==> config.mk <==
export PLATFORM = ihp-sg13g2
export DESIGN_NAME = pe_6bus
export DESIGN_NICKNAME = d
export VERILOG_FILES = /design/src/rtl/pe_pkg.sv /design/src/rtl/pe_alu.sv /design/src/rtl/pe_6bus.sv
export SDC_FILE = /design/constraint.sdc
export NUM_CORES = 2
export LEC_CHECK = 0
export BUFFER_PORTS_ARGS = -buffer_cell sg13g2_buf_4
export CORE_AREA = 18 18 405 408
export DETAILED_ROUTE_END_ITERATION = 8
export DIE_AREA = 0 0 423 426
export HOLD_SLACK_MARGIN = 0.06
export PLACE_DENSITY = 0.7
export SLEW_MARGIN = 40
export SYNTH_ARGS = -nofsm -noshare
export SYNTH_HDL_FRONTEND = slang
export SYNTH_SLANG_ARGS = --single-unit
==> constraint.sdc <==
create_clock -name clk -period 7.4 [get_ports clk]
set_input_delay 0.37 -clock clk [delete_from_list [all_inputs] [get_ports clk]]
set_output_delay 0.37 -clock clk [all_outputs]
set_load 0.02 [all_outputs]
==> src/rtl/pe_pkg.sv <==
// Shared definitions for the CGRA processing element: opcodes, source selects,
// configuration field layout and the packed configuration word.
package pe_pkg;

  localparam int DATA_W = 32;
  localparam int CFG_W  = 22;

  // ALU operations
  localparam logic [3:0] OP_PASSA = 4'd0;
  localparam logic [3:0] OP_ADD   = 4'd1;
  localparam logic [3:0] OP_SUB   = 4'd2;
  localparam logic [3:0] OP_MUL   = 4'd3;
  localparam logic [3:0] OP_AND   = 4'd4;
  localparam logic [3:0] OP_OR    = 4'd5;
  localparam logic [3:0] OP_XOR   = 4'd6;
  localparam logic [3:0] OP_SHL   = 4'd7;
  localparam logic [3:0] OP_SHR   = 4'd8;
  localparam logic [3:0] OP_SRA   = 4'd9;
  localparam logic [3:0] OP_SLT   = 4'd10;
  localparam logic [3:0] OP_EQ    = 4'd11;
  localparam logic [3:0] OP_MAX   = 4'd12;
  localparam logic [3:0] OP_MIN   = 4'd13;
  localparam logic [3:0] OP_PASSB = 4'd14;
  localparam logic [3:0] OP_ZERO  = 4'd15;

  // Operand sources; anything from SRC_ZERO upward reads constant 0
  localparam logic [3:0] SRC_UP       = 4'd0;
  localparam logic [3:0] SRC_DOWN     = 4'd1;
  localparam logic [3:0] SRC_LEFT     = 4'd2;
  localparam logic [3:0] SRC_RIGHT    = 4'd3;
  localparam logic [3:0] SRC_BYPASS_1 = 4'd4;
  localparam logic [3:0] SRC_BYPASS_2 = 4'd5;
  localparam logic [3:0] SRC_R        = 4'd6;
  localparam logic [3:0] SRC_Q        = 4'd7;
  localparam logic [3:0] SRC_ZERO     = 4'd8;

  localparam logic [3:0] RSEL_ALU  = 4'd8;
  localparam logic [3:0] RSEL_HOLD = 4'd15;

  localparam int CFG_SRC_A_LSB = 0;
  localparam int CFG_SRC_B_LSB = 4;
  localparam int CFG_OP_LSB    = 8;
  localparam int CFG_RSEL_LSB  = 12;
  localparam int CFG_OEN_LSB   = 16;

  // oen bit order: up, down, left, right, bypass_1, bypass_2
  typedef struct packed {
    logic [5:0] oen;
    logic [3:0] rsel;
    logic [3:0] op;
    logic [3:0] src_b;
    logic [3:0] src_a;
  } pe_cfg_t;

endpackage

==> src/rtl/pe_alu.sv <==
// Combinational 16-operation ALU; all arithmetic wraps modulo 2^WIDTH.
module pe_alu
  import pe_pkg::*;
#(
  parameter int WIDTH = DATA_W
) (
  input  logic [WIDTH-1:0] a,
  input  logic [WIDTH-1:0] b,
  input  logic [3:0]       op,
  output logic [WIDTH-1:0] result
);

  logic [4:0] shamt;
  assign shamt = b[4:0];

  always_comb begin
    result = '0;
    case (op)
      OP_PASSA: result = a;
      OP_ADD:   result = a + b;
      OP_SUB:   result = a - b;
      OP_MUL:   result = a * b;
      OP_AND:   result = a & b;
      OP_OR:    result = a | b;
      OP_XOR:   result = a ^ b;
      OP_SHL:   result = a << shamt;
      OP_SHR:   result = a >> shamt;
      OP_SRA:   result = $signed(a) >>> shamt;
      OP_SLT:   result[0] = ($signed(a) < $signed(b));
      OP_EQ:    result[0] = (a == b);
      OP_MAX:   result = ($signed(a) > $signed(b)) ? a : b;
      OP_MIN:   result = ($signed(a) < $signed(b)) ? a : b;
      OP_PASSB: result = b;
      default:  result = '0;
    endcase
  end

endmodule

==> src/rtl/pe_6bus.sv <==
// Six-bus CGRA processing element: two operand muxes, ALU, holding register R,
// result register Q and per-bus output gating of Q.
module pe_6bus
  import pe_pkg::*;
#(
  parameter int WIDTH = DATA_W,
  parameter int CFG_W = pe_pkg::CFG_W
) (
  input  logic             clk,
  input  logic             rst,
  input  logic [WIDTH-1:0] din_up,
  input  logic [WIDTH-1:0] din_down,
  input  logic [WIDTH-1:0] din_left,
  input  logic [WIDTH-1:0] din_right,
  input  logic [WIDTH-1:0] din_bypass_1,
  input  logic [WIDTH-1:0] din_bypass_2,
  input  logic [CFG_W-1:0] configuration,
  output logic [WIDTH-1:0] dout_up,
  output logic [WIDTH-1:0] dout_down,
  output logic [WIDTH-1:0] dout_left,
  output logic [WIDTH-1:0] dout_right,
  output logic [WIDTH-1:0] dout_bypass_1,
  output logic [WIDTH-1:0] dout_bypass_2
);

  pe_cfg_t          cfg;
  logic [WIDTH-1:0] din [6];
  logic [WIDTH-1:0] q, r;
  logic [WIDTH-1:0] op_a, op_b, alu_res;

  assign cfg    = pe_cfg_t'(configuration);
  assign din[0] = din_up;
  assign din[1] = din_down;
  assign din[2] = din_left;
  assign din[3] = din_right;
  assign din[4] = din_bypass_1;
  assign din[5] = din_bypass_2;

  // R and Q read their pre-edge values, which gives feedback/accumulation
  always_comb begin
    op_a = '0;
    if (cfg.src_a < SRC_R)       op_a = din[cfg.src_a[2:0]];
    else if (cfg.src_a == SRC_R) op_a = r;
    else if (cfg.src_a == SRC_Q) op_a = q;
  end

  always_comb begin
    op_b = '0;
    if (cfg.src_b < SRC_R)       op_b = din[cfg.src_b[2:0]];
    else if (cfg.src_b == SRC_R) op_b = r;
    else if (cfg.src_b == SRC_Q) op_b = q;
  end

  pe_alu #(.WIDTH(WIDTH)) u_alu (
    .a      (op_a),
    .b      (op_b),
    .op     (cfg.op),
    .result (alu_res)
  );

  always_ff @(posedge clk or negedge rst) begin
    if (!rst) begin
      q <= '0;
      r <= '0;
    end else begin
      q <= alu_res;
      if (cfg.rsel < 4'd6)          r <= din[cfg.rsel[2:0]];
      else if (cfg.rsel == RSEL_ALU) r <= alu_res;
    end
  end

  // Q is already cleared by reset, so gating alone keeps dout at 0 in reset
  assign dout_up       = cfg.oen[0] ? q : '0;
  assign dout_down     = cfg.oen[1] ? q : '0;
  assign dout_left     = cfg.oen[2] ? q : '0;
  assign dout_right    = cfg.oen[3] ? q : '0;
  assign dout_bypass_1 = cfg.oen[4] ? q : '0;
  assign dout_bypass_2 = cfg.oen[5] ? q : '0;

endmodule

After elaboration in Yosys (flattened, before gate mapping)
Index checks and enable logic that the tools add are counted.

Register bits: 64. Input port bits: 216. Output and inout port bits: 192. Logic and storage cells: 71.

Add/sub/neg operators: 2. $mul: 1. $lt $le $gt $ge: 8. Eq/ne operators: 20. Shift-type cells: 3. Muxes and demuxes: 27. Bitwise operators: 6. Reduce and logical (&&, ||, !) cells: 2.

Operator list (number): $mux W32 (22); $pmux W31 S13 (1); $bmux W32 S3 (3); $add A32 B32 Y32 (1); $and A32 B32 Y32 (1); $eq A32 B32 Y1 (1); $eq A4 B3 Y1 const B (8); $eq A4 B4 Y1 const B (8); $gt A32 B32 Y1 (1); $lt A32 B32 Y1 (1); $mul A32 B32 Y32 (1); $or A32 B32 Y32 (1); $shl A32 B5 Y32 (1); $shr A32 B5 Y32 (1); $sshr A32 B5 Y32 (1); $sub A32 B32 Y32 (1); $xor A32 B32 Y32 (1); $pmux W1 S15 (1); $ge A4 B4 Y1 const B (3); $lt A4 B3 Y1 const B (3); $not A3 Y4 (3); $eq A4 B2 Y1 const B (2); $eq A4 B1 Y1 const B (1); $logic_not A4 Y1 (1); $reduce_bool A2 Y1 (1).

Longest topological paths before layout
Depth after elaboration: 10. Depth in mapped cells: 45. Depth with buffers taken out: 34.

Modules after synthesis
From an unflattened synthesis, not the netlist that was laid out.

Cells, all modules: 6271. Area, all modules: 69956.8 um2.

Modules (own cells, without submodules): pe_alu (times used 1, cells each 5395, area each 54776.9 um2, sequential area each 0.0 um2); pe_6bus (times used 1, cells each 876, area each 15179.9 um2, sequential area each 3135.3 um2).

Worst setup path after synthesis
OpenSTA, ideal clock, no wires.

Path type: input -> register. Start: in configuration[0]. End: reg r[30]. Library setup time: 119 ps. Arrival: 5155 ps. Required time: 7281 ps. Slack: 2126 ps. Stages on the path: 39. Buffers on the path: 5. Path through: buf_16 buf_16 mux4_1 a22oi_1 buf_4 nor4_2 xnor2_1 mux2_1 a221oi_1 xnor2_1 xor2_1 xnor2_1 xnor2_1 xor2_1 xnor2_1 xnor2_1 or3_2 buf_8 (+3 left out) a21oi_2 o21ai_1 a21o_2 a21oi_2 o21ai_1 a21oi_2 o21ai_1 a21o_2 a21o_2 a21oi_2 o21ai_1 a22oi_1 o21ai_1 a21oi_2 xnor2_1 a221oi_1 nand4_1 a21o_1.

Longest elaborated chain between the ends: 10. Elaborated cells on any way between the ends: 26. Those cells by class: 2 x add/sub; 1 x mul; 3 x order compare; 2 x eq/ne; 3 x shift; 11 x mux; 4 x bitwise.

RTL lines: start: declaration (RTL line pe_6bus.sv:17) `input logic [CFG_W-1:0] configuration,`; $not A3 Y4 (implied by the code) (RTL line pe_6bus.sv:42) `if (cfg.src_a < SRC_R) op_a = din[cfg.src_a[2:0]];`; $bmux W32 S3 (RTL line pe_6bus.sv:42); $mux W32 (implied by the code) (2 in series) (RTL line pe_6bus.sv:42); $mux W32 (*) (RTL line pe_6bus.sv:42); branches (longest 2 deep; another with $mul A32 B32 Y32); $pmux W31 S13 (*) (RTL line pe_alu.sv:18) `case (op)`; via alu_res[30] (RTL line pe_6bus.sv:29) `logic [WIDTH-1:0] op_a, op_b, alu_res;`; $mux W32 (*) (RTL line pe_6bus.sv:68) `else if (cfg.rsel == RSEL_ALU) r <= alu_res;`; $mux W32 (*) (RTL line pe_6bus.sv:67) `if (cfg.rsel < 4'd6) r <= din[cfg.rsel[2:0]];`; end signal: assignment (RTL line pe_6bus.sv:67); end signal: assignment (RTL line pe_6bus.sv:68); end: declaration (RTL line pe_6bus.sv:28) `logic [WIDTH-1:0] q, r;`.

Mark *: on every way through the listed nets, which the timed path passes. The select of a mux whose other input is x is not followed. A chain may end at the register's enable or synchronous reset.

Worst setup path in the final report
Start: in configuration[0]. End: reg r[7].

The elaborated chain is that of the path after synthesis.

==> impl_metrics.toml <==
[drt]
num_vias = 46128
first_pass_iters = 5
drcViolationCount = 0
final_antenna_net_count = 0
vias_per_cell = 7.20
wl_um = 232000
wl_per_cell_um = 36.2
drt_iter0_markers = 4995

[logic_synthesis]
ys_seq_elements = 64
synth_area_leader_cell = "xnor2_1"
syn_area_um2 = 68200
synth_top_cells_by_count = "nor2_1 (809), xnor2_1 (763), nand2_1 (760)"
netlist_top_cells_area = "xnor2_1 (16%), mux4_1 (8.9%), nor2_1 (8.6%), nand2_1 (8.1%), o21ai_1 (7.8%)"
ys_seq_area_frac = 0.0460
yosysTopAreaCellShare = 0.162
syn_nets = 6329
ys_dominant_reg_cell = "dfrbpq_1"
syn_avg_cell_area_um2 = 11.2
yosysMostFrequentCell = "nor2_1"
synth_cell_types = 40
synth_warnings = 1
postSynthCellCount = 6113

[clock_network]
clkTransAtPathRegs_ns = 0.02
cts_inserted_buffers = 25
cts_buffer_depth = 3
cts_tree = "built"
cts_setup_buffers = 0
htreeDepth = 4
clk_latency_ns = 0.25
cts.sinks = 64
cts_resized = 0
root_buffer = "buf_16"
cts_hold_buf = 0

[timing]
fmax_ghz = 0.144
setup_viol = 0
rsz0062_at_grt = "false"
finalCriticalPeriod_ns = 6.97
clock_skew_ns = 0.00912
relSlewSlack = 0.659
drv_slew = 0
finalWorstSetupSlack_ns = 0.432
drv_fanout = 0
max_slew.worst_pin.slew_ns = 0.856
finalHoldViolations = 0
final.period_utilization = 0.942
tns_ns = 0

[pwr]
pwr-share-clk = 0.104
p_leak_nw = 5080
p_int_w = 0.00296
power_frac_seq = 0.106
ir_drop_mv = 2.90
comb_power_share = 0.789
p_sw_w = 0.00332
p_per_area_nw_per_um2 = 85.8
p_sw_frac = 0.529

[die]
die_h_um = 426
pin_count = 408
fp.coreArea_um2 = 149000
rows = 102
dieArea_um2 = 180000
start_util = 0.458
taps = 0
die_x_um = 423

[setup_path]
slowest_delay_ns = 0.41
worstPathRequired_ns = 7.52
cpMaxStageDelayCell = "o21ai_1"
critPathKind = "in -> reg"
reg2regPathDepth = 36
critPathArrivalTime_ns = 7.09
setup.worst_path.start_class = "input port"
worst_setup_path_end_kind = "register"
cp_common_cell = "o21ai_1"
critPathMaxFanout = 8

[layout]
drive_above_1_share = 0.0746
fill_cells = 9284
layout.nets = 6625
finish.utilization = 0.491
diodes = 0
area_delta_synth_final_pct = 7.26

[global_route]
grt_pass1_wl_um = 330000
antenna_found_initial = 0
grt_max_degree = 9
grt_overflow = 0
grt_pass1_vias = 42455
grt.total_usage = 0.160

[placement]
gp_congestion = 0.709
io_buffers = 407
dp_hpwl_um = 201000
dp_worst_setup_slack_ns = 0.422

[flow_run]
maxCapViolations = 0

[run_status]
status = "finished clean"

[worst_hold_path]
hold_class = "in -> async"
## power groups by stage
stage | combinational [W] | sequential, W | clock, W
final | 0.00496 | 0.000667 | 0.000656
after floorplan | 0.00353 | 0.000589 | 0
after detailed placement | 0.00489 | 0.000665 | 0
after CTS | 0.00491 | 0.000666 | 0.000650
after global placement | 0.00482 | 0.000666 | 0
after global routing | 0.00537 | 0.000678 | 0.000668
## cell usage in the layout, fill, tap and decap left out, drive strengths merged, types with 153 or more instances in the layout
cell and instances:
a21o 162, a21oi 468, and2 296, buf 966, mux2 153, mux4 159
nand2 762, nor2 814, o21ai 584, xnor2 763, xor2 233
## final timing paths
path	from	end	slack, ns
max	configuration[0]	r[7]	0.43
min	rst	r[23]	0.33
max reg2reg	q[1]	r[7]	0.73
min reg2reg	r[17]	r[17]	0.35
max in group asynchronous	rst	r[3]	5.93
min in group clk	r[17]	r[17]	0.35
## per-layer routing
metal	wire length (um)	GRT usage	up-vias
Metal2	94600	0.355	21144
Metal1	-	-	21422
Metal3	103000	0.258	3312
Metal5	3360	0.00416	-
Metal4	31500	0.0311	250
## registers in the layout, summed over array words and instances, names as in the netlist
register	count
q	32
r	32
## cells by family after synthesis
kind of cell,Yosys count,synth area share
AO/OA/AOI/OAI,1461,0.217
XOR/XNOR,996,0.212
buffers and inverters,789,0.0971
flip-flops,64,0.0460
multiplexers,312,0.130
AND/OR/NAND/NOR,2491,0.298
## worst max-delay path, delay by kind of cell
kind                   cells  cell delay, ns
and+or+nand+nor           13            2.28
muxes                      2            0.42
AOI/OAI and AO/OA         16            2.57
buffers and inverters      8            1.42
## area by class of cell
| type | count | area [um2] | area share |
|---|---|---|---|
| flip-flops and latches | 64 | 3140 | 0.0428 |
| repair buffers | 941 | 9810 | 0.134 |
| multi-input cells | 5260 | 58500 | 0.799 |
| inverters | 117 | 639 | 0.00873 |
| clock buffers | 25 | 1130 | 0.0155 |
## stage by stage
| step | std cells | instance area, um2 | hold slack (ns) | total power [W] |
|---|---|---|---|---|
| 4_1_cts | 6407 | 73200 | 0.285 | 0.00623 |
| 6_report | 6407 | 73200 | 0.327 | 0.00628 |
| 3_3_place_gp | 6382 | 72000 | 0.340 | 0.00549 |
| 2_1_floorplan | 6113 | 68200 | 0.321 | 0.00412 |
| 3_5_place_dp | 6382 | 72000 | 0.347 | 0.00555 |
| 5_1_grt | 6407 | 73200 | 0.282 | 0.00672 |
(Power assumes the default switching activity.)
